## config.mk

```make
export PLATFORM = ihp-sg13g2
export DESIGN_NAME = alarm_timekeeper
export DESIGN_NICKNAME = d
export VERILOG_FILES = /design/src/rtl/alarm_pkg.sv /design/src/rtl/bcd2_counter.sv /design/src/rtl/alarm_timekeeper.sv
export SDC_FILE = /design/constraint.sdc
export NUM_CORES = 1
export LEC_CHECK = 0
export BUFFER_PORTS_ARGS = -buffer_cell sg13g2_buf_2
export CAP_MARGIN = 15
export CORE_AREA = 18 18 160 163
export CTS_CLUSTER_DIAMETER = 100
export DETAILED_ROUTE_END_ITERATION = 6
export DIE_AREA = 0 0 178 181
export PLACE_DENSITY = 0.76
export SLEW_MARGIN = 20
export SYNTH_ARGS = -nofsm -noshare
export SYNTH_HDL_FRONTEND = slang
export SYNTH_SLANG_ARGS = --single-unit
```

## constraint.sdc

```tcl
create_clock -name clk -period 3.3 [get_ports clk]
set_input_delay 0.66 -clock clk [delete_from_list [all_inputs] [get_ports clk]]
set_output_delay 0.66 -clock clk [all_outputs]
set_load 0.05 [all_outputs]
```

## src/rtl/alarm_pkg.sv

```systemverilog
// Shared definitions for the alarm clock: mode encodings, BCD limits and the
// two-digit BCD increment used by every time and alarm field.
package alarm_pkg;

    typedef enum logic [2:0] {
        MODE_RUN    = 3'd0,
        MODE_SET_H  = 3'd1,
        MODE_SET_M  = 3'd2,
        MODE_SET_AH = 3'd3,
        MODE_SET_AM = 3'd4
    } mode_e;

    localparam logic [7:0] BCD_MAX_MIN  = 8'h59;
    localparam logic [7:0] BCD_MAX_HOUR = 8'h23;
    localparam logic [7:0] ALARM_H_RST  = 8'h07;
    localparam int         RING_TICKS   = 60;

    // Two-digit BCD increment that wraps to 00 after max.
    function automatic logic [7:0] bcd_next(input logic [7:0] v, input logic [7:0] max);
        logic [7:0] r;
        if (v == max)
            r = 8'h00;
        else if (v[3:0] == 4'd9)
            r = {v[7:4] + 4'd1, 4'd0};
        else
            r = {v[7:4], v[3:0] + 4'd1};
        return r;
    endfunction

endpackage

```

## src/rtl/bcd2_counter.sv

```systemverilog
// Two-digit BCD counter with wrap at MAX; nxt exposes the value that will be
// loaded on the coming edge so the parent can detect alarm matches early.
module bcd2_counter
    import alarm_pkg::*;
#(
    parameter logic [7:0] MAX     = 8'h59,
    parameter logic [7:0] RST_VAL = 8'h00
) (
    input  logic       clk,
    input  logic       rst_n,
    input  logic       inc,
    input  logic       clear,
    output logic [7:0] q,
    output logic [7:0] nxt,
    output logic       carry
);

    always_comb begin
        nxt   = q;
        carry = inc && (q == MAX);
        if (clear)
            nxt = 8'h00;
        else if (inc)
            nxt = bcd_next(q, MAX);
    end

    always_ff @(posedge clk or negedge rst_n) begin
        if (!rst_n)
            q <= RST_VAL;
        else
            q <= nxt;
    end

endmodule

```

## src/rtl/alarm_timekeeper.sv

```systemverilog
// Alarm clock: 1 s prescaler, BCD HH:MM:SS time, settable alarm and ring timer.
//   state       | meaning
//   MODE_RUN    | time runs, key_ack arms/disarms the alarm
//   MODE_SET_H  | time frozen, key_inc bumps hours
//   MODE_SET_M  | time frozen, key_inc bumps minutes; leaving clears seconds
//   MODE_SET_AH | time runs, key_inc bumps alarm hour
//   MODE_SET_AM | time runs, key_inc bumps alarm minute
module alarm_timekeeper
    import alarm_pkg::*;
#(
    parameter int TICK_DIV = 50_000_000
) (
    input  logic        clk,
    input  logic        rst_n,
    input  logic        key_mode,
    input  logic        key_inc,
    input  logic        key_ack,
    output logic [23:0] num,
    output logic [2:0]  mode,
    output logic        alarm_en,
    output logic        ring
);

    localparam int             PW         = (TICK_DIV > 1) ? $clog2(TICK_DIV) : 1;
    localparam logic [PW-1:0]  PRESC_LAST = PW'(TICK_DIV - 1);
    localparam logic [5:0]     RING_LOAD  = 6'(RING_TICKS - 1);

    mode_e         mode_q, mode_d;
    logic [PW-1:0] presc_q;
    logic          tick, time_run, leave_set_m, edit;
    logic [7:0]    ss_q, mm_q, hh_q, am_q, ah_q;
    logic [7:0]    ss_nxt, mm_nxt, hh_nxt, am_nxt, ah_nxt;
    logic          ss_carry, mm_carry, hh_carry, am_carry, ah_carry;
    logic          en_d, ring_set, ring_d;
    logic [5:0]    ring_cnt, ring_cnt_d;
    logic          unused_ok;

    always_ff @(posedge clk or negedge rst_n) begin
        if (!rst_n)
            mode_q <= MODE_RUN;
        else
            mode_q <= mode_d;
    end

    always_comb begin
        mode_d = mode_q;
        if (key_mode) begin
            case (mode_q)
                MODE_RUN:    mode_d = MODE_SET_H;
                MODE_SET_H:  mode_d = MODE_SET_M;
                MODE_SET_M:  mode_d = MODE_SET_AH;
                MODE_SET_AH: mode_d = MODE_SET_AM;
                default:     mode_d = MODE_RUN;
            endcase
        end
    end

    assign time_run    = (mode_q != MODE_SET_H) && (mode_q != MODE_SET_M);
    assign leave_set_m = key_mode && (mode_q == MODE_SET_M);
    assign edit        = key_inc && !key_mode;
    assign tick        = time_run && (presc_q == PRESC_LAST);

    always_ff @(posedge clk or negedge rst_n) begin
        if (!rst_n)
            presc_q <= '0;
        else if (leave_set_m)
            presc_q <= '0;
        else if (time_run)
            presc_q <= tick ? '0 : presc_q + PW'(1);
    end

    bcd2_counter #(.MAX(BCD_MAX_MIN), .RST_VAL(8'h00)) u_ss (
        .clk(clk), .rst_n(rst_n), .inc(tick), .clear(leave_set_m),
        .q(ss_q), .nxt(ss_nxt), .carry(ss_carry)
    );

    // An edit wrap of minutes must not ripple into hours: hours only follow a tick carry.
    bcd2_counter #(.MAX(BCD_MAX_MIN), .RST_VAL(8'h00)) u_mm (
        .clk(clk), .rst_n(rst_n), .inc(ss_carry || (edit && mode_q == MODE_SET_M)), .clear(1'b0),
        .q(mm_q), .nxt(mm_nxt), .carry(mm_carry)
    );

    bcd2_counter #(.MAX(BCD_MAX_HOUR), .RST_VAL(8'h00)) u_hh (
        .clk(clk), .rst_n(rst_n),
        .inc((ss_carry && mm_carry) || (edit && mode_q == MODE_SET_H)), .clear(1'b0),
        .q(hh_q), .nxt(hh_nxt), .carry(hh_carry)
    );

    bcd2_counter #(.MAX(BCD_MAX_HOUR), .RST_VAL(ALARM_H_RST)) u_ah (
        .clk(clk), .rst_n(rst_n), .inc(edit && mode_q == MODE_SET_AH), .clear(1'b0),
        .q(ah_q), .nxt(ah_nxt), .carry(ah_carry)
    );

    bcd2_counter #(.MAX(BCD_MAX_MIN), .RST_VAL(8'h00)) u_am (
        .clk(clk), .rst_n(rst_n), .inc(edit && mode_q == MODE_SET_AM), .clear(1'b0),
        .q(am_q), .nxt(am_nxt), .carry(am_carry)
    );

    assign unused_ok = &{1'b0, hh_carry, ah_carry, am_carry, ah_nxt, am_nxt};

    assign en_d = alarm_en ^ (key_ack && (mode_q == MODE_RUN) && !ring);

    // A tick only zeroes seconds when they roll over, so this fires once per match.
    assign ring_set = tick && en_d && (ss_nxt == 8'h00) && (mm_nxt == am_q) && (hh_nxt == ah_q);

    always_comb begin
        ring_d     = ring;
        ring_cnt_d = ring_cnt;
        if (ring_set) begin
            ring_d     = 1'b1;
            ring_cnt_d = RING_LOAD;
        end else if (!en_d) begin
            ring_d = 1'b0;
        end else if (ring && key_ack) begin
            ring_d = 1'b0;
        end else if (ring && tick) begin
            if (ring_cnt == 6'd0)
                ring_d = 1'b0;
            else
                ring_cnt_d = ring_cnt - 6'd1;
        end
    end

    always_ff @(posedge clk or negedge rst_n) begin
        if (!rst_n) begin
            alarm_en <= 1'b0;
            ring     <= 1'b0;
            ring_cnt <= 6'd0;
            num      <= 24'h000000;
        end else begin
            alarm_en <= en_d;
            ring     <= ring_d;
            ring_cnt <= ring_cnt_d;
            if (mode_q == MODE_SET_AH || mode_q == MODE_SET_AM)
                num <= {ah_q, am_q, 8'h00};
            else
                num <= {hh_q, mm_q, ss_q};
        end
    end

    assign mode = mode_q;

endmodule

```

Word-level counts from Yosys, hierarchy flattened. Index checks and enable logic that the tools add are counted.

Register bits after elaboration: 101. Input port bits: 5. Output and inout port bits: 29. Word-level logic and storage cells: 114.

$add $sub $neg: 12. Equality and inequality tests: 23. Multiplexer cells: 29. Bitwise logic cells: 1. Reduce and logical (&&, ||, !) cells: 36.

Operators by type and width (number): 2-to-1 mux 8 bit (14); 2-to-1 mux 26 bit (3); adder 4 x 1 -> 4 bit, second input constant (10); 2-to-1 mux 6 bit (5); adder 26 x 1 -> 26 bit, second input constant (1); == test 26 bit, second input constant (1); == test 8 x 7 -> 1 bit, second input constant (3); 2-to-1 mux 24 bit (1); == test 4 bit, second input constant (5); logical AND 1 bit (19); == test 8 x 6 -> 1 bit, second input constant (2); == test 8 bit (2); one-hot mux 3 bit (4 select lines) (1); nonzero test 2 bit (5); zero test 8 bit (1); != test 4 x 1 -> 1 bit, second input constant (2); == test 3 x 2 -> 1 bit, second input constant (2); zero test 6 bit (1); AND reduction 2 bit (3); subtractor 6 x 1 -> 6 bit, second input constant (1); 2-to-1 mux 1 bit (5); != test 2 bit, second input constant (2); AND reduction 4 bit (1); == test 3 x 1 -> 1 bit, second input constant (1); other kinds (7) (10).

Longest topological paths before layout. Gate-level depths: netlist (run 1).

Depth after elaboration: 13. Gate-level depth with buffers: 15. Depth with buffers taken out: 10.

Hierarchy. From an unflattened synthesis (run 1), not the netlist that was laid out.

Cells, all modules: 540. Area, all modules: 9549.1 um2.

By module, submodules not included: alarm_timekeeper (instances 1, cells each 309, area an instance 5615.5 um2, sequential area each 2988.3 um2); bcd2_counter (u_am ...) (instances 3, cells each 48, area an instance 807.4 um2, sequential area each 391.9 um2); bcd2_counter (u_ah) (instances 1, cells each 46, area an instance 758.4 um2, sequential area each 391.9 um2); bcd2_counter (u_hh) (instances 1, cells each 41, area an instance 753.0 um2, sequential area each 391.9 um2).

Worst setup path after synthesis (run 1). No wires, ideal clock.

Path kind: input to register. Start: in key_mode. End: reg ring_cnt[2]. Library setup time: 0.121 ns. Arrival: 2.245 ns. Required time: 3.179 ns. Setup slack: 0.934 ns. Stages: 12. Path buffers: 2. Cell sequence: buf_1 > nand3b_1 > buf_1 > nor3_2 > nand2_1 > o21ai_1 > mux2_1 > or4_1 > or4_1 > nor4_2 > a21o_1 > o21ai_1.

Longest elaborated chain between the ends: 12. Elaborated cells on any way between the ends: 24. Classes of those cells: 4 x eq/ne; 4 x mux; 16 x reduce/logical.

RTL lines: from (decl) (RTL line alarm_timekeeper.sv:15) `input logic key_mode,`; zero test 1 bit (RTL line alarm_timekeeper.sv:60) `assign edit = key_inc && !key_mode;`; logical AND 1 bit (RTL line alarm_timekeeper.sv:60); logical AND 1 bit (RTL line alarm_timekeeper.sv:79) `.clk(clk), .rst_n(rst_n), .inc(ss_carry || (edit && mode_q == MODE_SET_M)), .clear(1'b0),`; logical OR 1 bit (RTL line alarm_timekeeper.sv:79); logical AND 1 bit (RTL line bcd2_counter.sv:20) `carry = inc && (q == MAX);`; logical AND 1 bit (RTL line alarm_timekeeper.sv:85) `.inc((ss_carry && mm_carry) || (edit && mode_q == MODE_SET_H)), .clear(1'b0),`; logical OR 1 bit (RTL line alarm_timekeeper.sv:85); 2-to-1 mux 8 bit (RTL line bcd2_counter.sv:23) `else if (inc)`; == test 8 bit (RTL line alarm_timekeeper.sv:104) `assign ring_set = tick && en_d && (ss_nxt == 8'h00) && (mm_nxt == am_q) && (hh_nxt == ah_q);`; logical AND 1 bit * (RTL line alarm_timekeeper.sv:104); != test 2 bit (no source line) or nonzero test 2 bit (tied branches); AND reduction 4 bit (no source line); to (signal assigned) (RTL line alarm_timekeeper.sv:133) `ring_cnt <= ring_cnt_d;`; to (decl) (RTL line alarm_timekeeper.sv:35) `logic [5:0] ring_cnt, ring_cnt_d;`.

Every way passes the cells marked *; elsewhere a longest branch is shown, timed or not. A chain may end at the register's enable or synchronous reset.

Worst setup path after layout (run 1).
Start: reg presc_q[15]. End: reg ring_cnt[2].

Longest elaborated chain between the ends: 12. Elaborated cells on any way between the ends: 25. Classes of those cells: 5 x eq/ne; 5 x mux; 15 x reduce/logical.

RTL lines: from (decl) (RTL line alarm_timekeeper.sv:29) `logic [PW-1:0] presc_q;`; from (signal assigned) (RTL line alarm_timekeeper.sv:69) `presc_q <= tick ? '0 : presc_q + PW'(1);`; == test 26 bit * (RTL line alarm_timekeeper.sv:61) `assign tick = time_run && (presc_q == PRESC_LAST);`; logical AND 1 bit * (RTL line alarm_timekeeper.sv:61); logical AND 1 bit (RTL line bcd2_counter.sv:20); logical OR 1 bit (RTL line alarm_timekeeper.sv:79); logical AND 1 bit (RTL line bcd2_counter.sv:20); logical AND 1 bit (RTL line alarm_timekeeper.sv:85); logical OR 1 bit (RTL line alarm_timekeeper.sv:85); 2-to-1 mux 8 bit (RTL line bcd2_counter.sv:23); == test 8 bit (RTL line alarm_timekeeper.sv:104); logical AND 1 bit (RTL line alarm_timekeeper.sv:104); != test 2 bit (no source line) or nonzero test 2 bit (tied branches); AND reduction 4 bit (no source line).

Marks and branches as above.

==> metrics.txt, run 1 <==
# TYPE chip_impl_metric gauge
chip_impl_metric{name="well_tap_count",unit=""} 0
chip_impl_metric{name="layoutNonFillerInstCount",unit=""} 752
chip_impl_metric{name="preCtsSetupSlack",unit="ps"} 564.7
chip_impl_metric{name="numPlacedInstances",unit=""} 724
chip_impl_metric{name="fanout_violations",unit=""} 1
chip_impl_metric{name="worst-path-max-fanout",unit=""} 8
chip_impl_metric{name="ctsHtreeMaxLevel",unit=""} 4
chip_impl_metric{name="cts.clk_slew.worst_paths",unit="ps"} 30
chip_impl_metric{name="layout-drive-gt1-share",unit="%"} 8.245
chip_impl_metric{name="routedWlPerCell",unit="um"} 25.96
chip_impl_metric{name="antenna_found_initial",unit=""} 0
chip_impl_metric{name="place.detailed.hpwl",unit="um"} 15090
chip_impl_metric{name="remaining_drc_errors",unit=""} 0
chip_impl_metric{name="grt_remaining_overflow",unit=""} 0
chip_impl_metric{name="final-hold-violation-count",unit=""} 0
chip_impl_metric{name="nets",unit=""} 748
chip_impl_info{name="cts-root-buf",value="buf_8"} 1
chip_impl_metric{name="via_total_after_detailed_routing",unit=""} 5098
chip_impl_metric{name="max_freq",unit="MHz"} 365.2
chip_impl_metric{name="global_route.usage.metal3",unit="%"} 12.63
chip_impl_metric{name="power-per-cell-area",unit="nW/um2"} 383.8
chip_impl_info{name="violations_in_the_final_reports",value="fanout limit"} 1
chip_impl_metric{name="flow.area_growth_from_synthesis",unit="%"} 8.375
chip_impl_metric{name="postCtsSetupRepairBufs",unit=""} 0
chip_impl_metric{name="clock_sinks",unit=""} 101
chip_impl_metric{name="chipWidth",unit="um"} 178
chip_impl_metric{name="floorplan.io_pins",unit=""} 34
chip_impl_metric{name="detail_route.wirelength",unit="um"} 19520
chip_impl_metric{name="fp-row-count",unit=""} 38
chip_impl_metric{name="gpl.final_weighted_congestion",unit=""} 0.4771
chip_impl_metric{name="final.fill_count",unit=""} 1095
chip_impl_metric{name="grt_pass1_vias",unit=""} 5073
chip_impl_metric{name="route.antenna.remaining_nets",unit=""} 0
chip_impl_metric{name="mapped_nets",unit=""} 707
chip_impl_metric{name="coreArea",unit="um2"} 20340
chip_impl_metric{name="area_share_of_and_or_nand_nor_cells_after_synthesis",unit="%"} 28.92
chip_impl_info{name="synth-main-ff-cell",value="dfrbpq_1"} 1
chip_impl_metric{name="netlist-cell-type-count",unit=""} 35
chip_impl_info{name="endpoint_kind",value="flip-flop"} 1
chip_impl_info{name="cp_class",value="flip-flop to flip-flop"} 1
chip_impl_info{name="cts_tree",value="built"} 1
chip_impl_metric{name="drt_first_pass_iters",unit=""} 5
chip_impl_metric{name="report.final.setup_viol",unit=""} 0
chip_impl_metric{name="synthesis.area",unit="um2"} 10810
chip_impl_metric{name="maxSlewHeadroom",unit="%"} 77.49
chip_impl_info{name="min-delay-path-class",value="flip-flop to flip-flop"} 1
chip_impl_metric{name="yosys.area_share.xor_xnor",unit="%"} 5.237
chip_impl_info{name="critical_path.cell_chain",value="nor2b_1, nand4_1, nor4_2, buf_2, buf_1, a21o_1, a221oi_1, or4_1, or4_1, nor4_2, a21o_1, o21ai_1"} 1
chip_impl_metric{name="reg2reg_setup_slack",unit="ps"} 560
chip_impl_metric{name="fin_skew",unit="ps"} 8.277
chip_impl_metric{name="global_route.usage.total",unit="%"} 8.387
chip_impl_metric{name="syn_avg_cell_area",unit="um2"} 15.40
chip_impl_metric{name="cp_data_arrival_time",unit="ps"} 2920
chip_impl_metric{name="floorplan.initialDensity",unit="%"} 53.15
chip_impl_info{name="worst_setup_path_start_kind",value="flip-flop"} 1
chip_impl_metric{name="p_leak",unit="nW"} 604.0
chip_impl_metric{name="synthesis.instances",unit=""} 702
chip_impl_info{name="hold_path_end",value="presc_q[25]$_DFFE_PN0P_"} 1
chip_impl_metric{name="post_cts_resized",unit=""} 0
chip_impl_metric{name="vdd_drop_max",unit="mV"} 6.158
chip_impl_metric{name="grt_start_max_net_pins",unit=""} 17
chip_impl_metric{name="postLayoutSetupSlackWorst",unit="ps"} 561.9
chip_impl_metric{name="chipHeight",unit="um"} 181
chip_impl_metric{name="via_per_inst",unit=""} 6.779
chip_impl_metric{name="drt_first_iter_violations",unit=""} 338
chip_impl_metric{name="hold-path-cell-count",unit=""} 1
chip_impl_metric{name="clkLatencyLatePin",unit="ps"} 300
chip_impl_metric{name="die_area",unit="um2"} 32220
chip_impl_metric{name="n_antenna_cell",unit=""} 0
chip_impl_info{name="status",value="finished with violations"} 1
chip_impl_info{name="combinational_family_with_the_most_area_after_synthesis",value="simple AND/OR/NAND/NOR gates"} 1
chip_impl_metric{name="metal2_usage_grt",unit="%"} 21.41
chip_impl_info{name="slowest_stage",value="nor4_2"} 1
chip_impl_metric{name="timing.final.crit_period",unit="ps"} 2738
chip_impl_metric{name="required",unit="ps"} 3480
chip_impl_metric{name="grt_use_metal4",unit="%"} 0.4109
chip_impl_metric{name="cts-hold-fix-buffers",unit=""} 0
chip_impl_metric{name="yosysWarningCount",unit=""} 1
chip_impl_metric{name="reg2reg_depth",unit=""} 12
chip_impl_metric{name="drv_cap",unit=""} 0
chip_impl_metric{name="critical-path-max-stage-delay",unit="ps"} 410
chip_impl_metric{name="drv_slew",unit=""} 0
chip_impl_metric{name="muxShareOfSynthArea",unit="%"} 2.534
chip_impl_info{name="min_delay_startpoint",value="presc_q[25]$_DFFE_PN0P_"} 1
chip_impl_metric{name="tns",unit="ps"} 0
chip_impl_metric{name="port-buffer-count",unit=""} 33
chip_impl_info{name="r2r_end",value="ring_cnt[2]$_DFFE_PN0P_"} 1
chip_impl_metric{name="cts_buffers",unit=""} 17
chip_impl_metric{name="synth-seq-cells",unit=""} 101
chip_impl_metric{name="post-route-util",unit="%"} 57.60
chip_impl_metric{name="first_pass_grt_wire_length",unit="um"} 31980
chip_impl_info{name="startpoint_of_the_worst_register_to_register_path",value="presc_q[15]$_DFFE_PN0P_"} 1
chip_impl_metric{name="synth-compound-area-share",unit="%"} 10.77
chip_impl_metric{name="fin_crit_sh",unit="%"} 82.97
chip_impl_metric{name="worst-slew-pin-transition",unit="ps"} 564.3
chip_impl_info{name="grt_setup_unrepaired",value="false"} 1
chip_impl_metric{name="synth-seq-area-share",unit="%"} 45.77
chip_impl_info{name="global_route.peak_usage_layer",value="Metal2"} 1
chip_impl_metric{name="cts_max_path_buffers",unit=""} 2
## per-layer routing
layer,wire (um),part of all wire (%)
Metal4,937,4.8
Metal3,8324,43
Metal5,2,0.010
Metal2,10260,53
## state kept, by name (all words and copies together) (netlist names)
signal,count
u_ah.q,8
u_hh.q,8
u_ss.q,8
presc_q,26
num,24
ring,1
alarm_en,1
ring_cnt,6
mode,3
u_mm.q,8
u_am.q,8
## power breakdown
group          internal, mW  total, mW  switching, mW
Sequential             1.98       2.12          0.138
Combinational         0.441       1.28          0.838
Clock                 0.736       1.10          0.364
## worst max-delay path by stage
stage                             from                      end  cells after the start
2_1_floorplan                 key_mode  ring_cnt[2]$_DFFE_PN0P_                     12
3_3_place_gp                  key_mode  ring_cnt[2]$_DFFE_PN0P_                     10
3_5_place_dp                  key_mode  ring_cnt[2]$_DFFE_PN0P_                     10
4_1_cts        presc_q[15]$_DFFE_PN0P_  ring_cnt[2]$_DFFE_PN0P_                     12
5_1_grt        presc_q[15]$_DFFE_PN0P_  ring_cnt[2]$_DFFE_PN0P_                     12
6_report       presc_q[15]$_DFFE_PN0P_  ring_cnt[2]$_DFFE_PN0P_                     12
## per-stage QoR
stage / hold slack (ps) / instance area [um2] / total power [mW]
2_1_floorplan: 266.9 / 10810 / 3.095
3_3_place_gp: 289.5 / 10910 / 3.366
3_5_place_dp: 300.0 / 10910 / 3.408
4_1_cts: 308.3 / 11720 / 4.513
5_1_grt: 322.2 / 11720 / 4.715
6_report: 311.8 / 11720 / 4.496
## cell usage in the layout (no fill, tap or decap), types with 8 or more instances in the layout
| cell | Yosys | final |
|---|---|---|
| nand2b_1 | 19 | 19 |
| buf_16 | 0 | 16 |
| buf_1 | 37 | 49 |
| a21oi_1 | 25 | 25 |
| nor3_1 | 19 | 19 |
| nand2_1 | 69 | 69 |
| a21o_1 | 11 | 11 |
| dfrbpq_1 | 101 | 101 |
| inv_1 | 30 | 41 |
| nand3_1 | 45 | 45 |
| nor4_1 | 14 | 14 |
| mux2_1 | 14 | 14 |
| o21ai_1 | 68 | 68 |
| and4_1 | 8 | 8 |
| nor2b_1 | 16 | 16 |
| xnor2_1 | 24 | 24 |
| nor2_1 | 53 | 53 |
| buf_2 | 14 | 34 |
| a221oi_1 | 8 | 8 |
| or2_1 | 9 | 9 |
| nand4_1 | 21 | 21 |
| and2_1 | 31 | 31 |
| xor2_1 | 15 | 15 |
## area by class of cell
class,instances,area [um2],share of cell area [%]
Clock buffer,17,749.3,6.396
Timing Repair Buffer,83,664.1,5.668
Sequential cell,101,4948,42.23
Multi-Input combinational cell,510,5131,43.80
Inverter,30,163.3,1.394
Clock inverter,11,59.88,0.5111
## critical path, delay by kind of cell (launching register included)
kind | cells | cell delay [ps]
buffers and inverters | 2 | 380
AO/OA/AOI/OAI | 4 | 490
AND/OR/NAND/NOR | 6 | 1540
flip-flops | 1 | 220
## kinds of logic (layout without fill, tap and decap cells)
logic type,Yosys count,after routing
compound gates,118,118
xor+xnor,39,39
buf+inv,91,141
flops,101,101
mux,15,15
simple gates,338,338
## cell usage after synthesis, types with 8 or more instances
cell | count | area [um2]
a221oi_1 | 8 | 116.1
o21ai_1 | 68 | 616.9
and2_1 | 31 | 281.2
nor2_1 | 53 | 384.7
a21o_1 | 11 | 139.7
or2_1 | 9 | 81.65
buf_1 | 37 | 268.5
inv_1 | 30 | 163.3
nor2b_1 | 16 | 145.2
nand3_1 | 45 | 408.2
nand4_1 | 21 | 228.6
a21oi_1 | 25 | 226.8
and4_1 | 8 | 116.1
nor3_1 | 19 | 172.4
buf_2 | 14 | 127.0
nand2_1 | 69 | 500.8
dfrbpq_1 | 101 | 4948
mux2_1 | 14 | 254.0
xnor2_1 | 24 | 348.4
nand2b_1 | 19 | 172.4
nor4_1 | 14 | 152.4
xor2_1 | 15 | 217.7
Note: power is estimated with default switching activity, not from simulation.
==> run 2, diff against run 1 <==
--- a/config.mk
+++ b/config.mk
@@ -5,13 +5,14 @@
 export SDC_FILE = /design/constraint.sdc
 export NUM_CORES = 1
 export LEC_CHECK = 0
+export ABC_AREA = 1
 export BUFFER_PORTS_ARGS = -buffer_cell sg13g2_buf_2
 export CAP_MARGIN = 15
-export CORE_AREA = 18 18 160 163
+export CORE_AREA = 18 18 156 159
 export CTS_CLUSTER_DIAMETER = 100
 export DETAILED_ROUTE_END_ITERATION = 6
-export DIE_AREA = 0 0 178 181
-export PLACE_DENSITY = 0.76
+export DIE_AREA = 0 0 174 177
+export PLACE_DENSITY = 0.77
 export SLEW_MARGIN = 20
 export SYNTH_ARGS = -nofsm -noshare
 export SYNTH_HDL_FRONTEND = slang
==> constraint.sdc (replaced) <==
create_clock -name clk -period 2.7 [get_ports clk]
set_input_delay 0.54 -clock clk [delete_from_list [all_inputs] [get_ports clk]]
set_output_delay 0.54 -clock clk [all_outputs]
set_load 0.05 [all_outputs]
==> run 2 against run 1 <==
  * The flow still finishes with violations (fanout limit)
  * Sequential cell count unchanged
  * Global-route usage grew 0.080 points
  * Wire length decreased by 3.0%
  * Clock-buffer cell count did not move
  * Synthesized cell count rose by 8.5%
  * Clock power up 22%
  * Core utilization increased by 2.7 points
  * Non-clock buffer count unchanged
  * Register-to-register slack worse by 330 ps
  * Sequential share of layout area up 0.34 points
  * Critical path type unchanged
  * Critical endpoint is now ring_cnt[5]$_DFFE_PN0P_
  * Highest routed layer unchanged
==> metrics.txt, run 2 <==
# TYPE chip_impl_metric gauge
chip_impl_info{name="violations_in_the_final_reports",value="fanout limit"} 1
chip_impl_info{name="endpoint_kind",value="flip-flop"} 1
chip_impl_metric{name="synth-seq-cells",unit=""} 101
chip_impl_metric{name="cts.clk_slew.worst_paths",unit="ps"} 30
chip_impl_metric{name="synthesis.instances",unit=""} 762
chip_impl_info{name="crit_path_frequent_cell",value="nand2_1"} 1
chip_impl_metric{name="timing.final.crit_period",unit="ps"} 2463
chip_impl_metric{name="mapped_nets",unit=""} 767
chip_impl_metric{name="cts-hold-fix-buffers",unit=""} 0
chip_impl_info{name="r2r_end",value="ring_cnt[5]$_DFFE_PN0P_"} 1
chip_impl_metric{name="remaining_drc_errors",unit=""} 0
chip_impl_metric{name="area_share_of_and_or_nand_nor_cells_after_synthesis",unit="%"} 35.54
chip_impl_metric{name="via_total_after_detailed_routing",unit=""} 5243
chip_impl_metric{name="grt_start_max_net_pins",unit=""} 17
chip_impl_metric{name="dr_wl_metal4",unit="um"} 856
chip_impl_metric{name="synth-seq-area-share",unit="%"} 47.99
chip_impl_metric{name="post-route-util",unit="%"} 60.33
chip_impl_metric{name="fin_skew",unit="ps"} 7.595
chip_impl_metric{name="detail_route.wirelength",unit="um"} 18940
chip_impl_metric{name="cts_buffers",unit=""} 17
chip_impl_info{name="yosysMostFrequentCell",value="nand2_1"} 1
chip_impl_metric{name="synth-compound-area-share",unit="%"} 6.106
chip_impl_metric{name="wirelength_metal2",unit="um"} 10080
chip_impl_metric{name="drv_cap",unit=""} 0
chip_impl_info{name="synthTopCellsByArea",value="dfrbpq_1 48%, nand2_1 12%, nor2_1 7.3%, nand3_1 6.1%, inv_1 5.4%"} 1
chip_impl_info{name="post-synth-top-area-cell",value="dfrbpq_1"} 1
chip_impl_info{name="cp_class",value="flip-flop to flip-flop"} 1
chip_impl_info{name="cts_tree",value="built"} 1
chip_impl_metric{name="antenna_found_initial",unit=""} 0
chip_impl_metric{name="floorplan.io_pins",unit=""} 34
chip_impl_metric{name="synthesis.area",unit="um2"} 10310
chip_impl_info{name="critPathCapture",value="ring_cnt[5]$_DFFE_PN0P_"} 1
chip_impl_metric{name="preCtsSetupSlack",unit="ps"} 82.58
chip_impl_metric{name="clkLatencyLatePin",unit="ps"} 300
chip_impl_info{name="status",value="finished with violations"} 1
chip_impl_metric{name="fp-row-count",unit=""} 37
chip_impl_info{name="biggestRegsByFlops",value="presc_q (26), num (24)"} 1
chip_impl_info{name="max_flop_register",value="presc_q"} 1
chip_impl_metric{name="routedWlPerCell",unit="um"} 22.21
chip_impl_info{name="worst_setup_path_start_kind",value="flip-flop"} 1
chip_impl_metric{name="worst-path-max-fanout",unit=""} 6
chip_impl_metric{name="postLayoutSetupSlackWorst",unit="ps"} 236.9
chip_impl_metric{name="grt_pass1_vias",unit=""} 4978
chip_impl_metric{name="layout-drive-gt1-share",unit="%"} 9.261
chip_impl_metric{name="reg2reg_setup_slack",unit="ps"} 240
chip_impl_info{name="start_point_of_the_critical_path",value="presc_q[0]$_DFFE_PN0P_"} 1
chip_impl_metric{name="floorplan.initialDensity",unit="%"} 53.52
chip_impl_metric{name="yosysWarningCount",unit=""} 1
chip_impl_metric{name="global_route.usage.total",unit="%"} 8.467
chip_impl_metric{name="flow.area_growth_from_synthesis",unit="%"} 12.72
chip_impl_metric{name="flip_flop_count_of_the_largest_register_after_layout",unit=""} 26
chip_impl_info{name="slowest_stage",value="nor2_1"} 1
chip_impl_info{name="critical_path.cell_chain",value="nand2_2, nor3_2, nand2_2, inv_1, nand3_1, nor2_1, nand3_1, nand2_1, nand2_1, nand2_1, nand3_1, nor2_1, nand2_1, nor2_1, nand2_1, nor2_1, nand3_1, buf_4, buf_1, nand2_1, nand3_1, nand2_1"} 1
chip_impl_metric{name="hold-path-cell-count",unit=""} 2
chip_impl_metric{name="fin_crit_sh",unit="%"} 91.23
chip_impl_metric{name="reg2reg_depth",unit=""} 22
chip_impl_metric{name="clock_sinks",unit=""} 101
chip_impl_metric{name="well_tap_count",unit=""} 0
chip_impl_metric{name="netlist-cell-type-count",unit=""} 28
chip_impl_metric{name="syn_avg_cell_area",unit="um2"} 13.53
chip_impl_metric{name="chipWidth",unit="um"} 174
chip_impl_metric{name="cts_max_path_buffers",unit=""} 2
chip_impl_metric{name="nets",unit=""} 849
chip_impl_info{name="synthTopCellsByCount",value="174 x nand2_1, 104 x nor2_1, 102 x inv_1, 101 x dfrbpq_1, 69 x nand3_1"} 1
chip_impl_metric{name="fanout_violations",unit=""} 1
chip_impl_metric{name="p_leak",unit="nW"} 538.5
chip_impl_metric{name="route.antenna.remaining_nets",unit=""} 0
chip_impl_metric{name="worst-slew-pin-transition",unit="ps"} 323.5
chip_impl_metric{name="n_antenna_cell",unit=""} 0
chip_impl_metric{name="report.final.setup_viol",unit=""} 0
chip_impl_metric{name="first_pass_grt_wire_length",unit="um"} 30600
chip_impl_metric{name="required",unit="ps"} 2880
chip_impl_metric{name="vdd_drop_max",unit="mV"} 8.127
chip_impl_metric{name="port-buffer-count",unit=""} 33
chip_impl_metric{name="place.detailed.hpwl",unit="um"} 14550
chip_impl_metric{name="maxSlewHeadroom",unit="%"} 87.10
chip_impl_info{name="synth-main-ff-cell",value="dfrbpq_1"} 1
chip_impl_metric{name="critical-path-max-stage-delay",unit="ps"} 210
chip_impl_info{name="min-delay-path-class",value="flip-flop to flip-flop"} 1
chip_impl_metric{name="muxShareOfSynthArea",unit="%"} 0
chip_impl_metric{name="power-per-cell-area",unit="nW/um2"} 425.9
chip_impl_info{name="cts-root-buf",value="buf_8"} 1
chip_impl_metric{name="gpl.final_weighted_congestion",unit=""} 0.4709
chip_impl_info{name="combinational_family_with_the_most_area_after_synthesis",value="simple AND/OR/NAND/NOR gates"} 1
chip_impl_metric{name="coreArea",unit="um2"} 19270
chip_impl_metric{name="ctsHtreeMaxLevel",unit=""} 4
chip_impl_metric{name="grt_remaining_overflow",unit=""} 0
chip_impl_metric{name="synth_top_area_share",unit="%"} 47.99
chip_impl_metric{name="chipHeight",unit="um"} 177
chip_impl_metric{name="die_area",unit="um2"} 30800
chip_impl_metric{name="drt_first_pass_iters",unit=""} 5
chip_impl_metric{name="via_per_inst",unit=""} 6.147
chip_impl_metric{name="drv_slew",unit=""} 0
chip_impl_metric{name="cp_data_arrival_time",unit="ps"} 2640
chip_impl_metric{name="final-hold-violation-count",unit=""} 0
chip_impl_metric{name="yosys.area_share.xor_xnor",unit="%"} 2.815
chip_impl_info{name="mostFrequentLayoutCell",value="nand2_1"} 1
chip_impl_info{name="startpoint_of_the_worst_register_to_register_path",value="presc_q[0]$_DFFE_PN0P_"} 1
chip_impl_metric{name="wl_metal3",unit="um"} 7980
chip_impl_metric{name="drt_first_iter_violations",unit=""} 302
chip_impl_metric{name="max_freq",unit="MHz"} 406.0
chip_impl_info{name="final_cell_mix",value="173 x nand2_1, 113 x inv_1, 103 x nor2_1, 101 x dfrbpq_1, 69 x nand3_1"} 1
run 2: worst min-delay path by stage:
| stage | startpoint | slack (ps) | endpoint |
|---|---|---|---|
| 3_3_place_gp | ring_cnt[2]$_DFFE_PN0P_ | 280 | ring_cnt[2]$_DFFE_PN0P_ |
| 4_1_cts | ring_cnt[2]$_DFFE_PN0P_ | 290 | ring_cnt[2]$_DFFE_PN0P_ |
| 2_1_floorplan | ring_cnt[2]$_DFFE_PN0P_ | 270 | ring_cnt[2]$_DFFE_PN0P_ |
| 6_report | ring_cnt[2]$_DFFE_PN0P_ | 290 | ring_cnt[2]$_DFFE_PN0P_ |
| 3_5_place_dp | ring_cnt[2]$_DFFE_PN0P_ | 280 | ring_cnt[2]$_DFFE_PN0P_ |
| 5_1_grt | presc_q[18]$_DFFE_PN0P_ | 310 | presc_q[18]$_DFFE_PN0P_ |
run 2: cell type report:
class | instances | area, um2
multi-input combinational | 533 | 4592
clock inverter | 11 | 59.88
fill | 1038 | 7644
clock buffer | 17 | 749.3
timing repair buffer | 83 | 671.3
inverter | 108 | 602.4
sequential | 101 | 4948
run 2: per-stage QoR:
step	cells	hold WS [ps]	total power [mW]	TNS (ps)	instance area (um2)
floorplan	762	265.7	3.313	0	10310
global placement	810	281.6	3.576	0	10690
detailed placement	810	283.6	3.609	0	10690
CTS	838	287.7	4.964	0	11500
global route	853	312.6	5.157	-15.67	11620
finish	853	288.8	4.951	0	11620
run 2: routing by layer:
layer	global-route usage, %	up-vias	share of wire, %
Metal2	22.49	2356	53
Metal4	0	4	4.5
Metal3	12.66	187	42
Metal1	-	2696	-
Metal5	0	-	0.13
run 2: logic make-up after synthesis:
family          after synthesis
compound gates               66
xor+xnor                     20
buf+inv                     128
flops                       101
simple gates                447
run 2: worst max-delay path, delay by kind of cell, from the launching register on:
| family | cells | cell delay [ps] |
|---|---|---|
| buffers and inverters | 3 | 350 |
| flip-flops | 1 | 200 |
| AND/OR/NAND/NOR | 19 | 1780 |
run 2: timing repair:
item,in CTS,in global routing
setup buffers,0,15
gates resized for setup,0,2
setup endpoints to repair,0,7
run 2: power breakdown:
part / total (mW) / switching [mW] / internal [mW]
Clock: 1.34 / 0.443 / 0.899
Sequential: 2.62 / 0.179 / 2.44
Combinational: 0.987 / 0.678 / 0.309
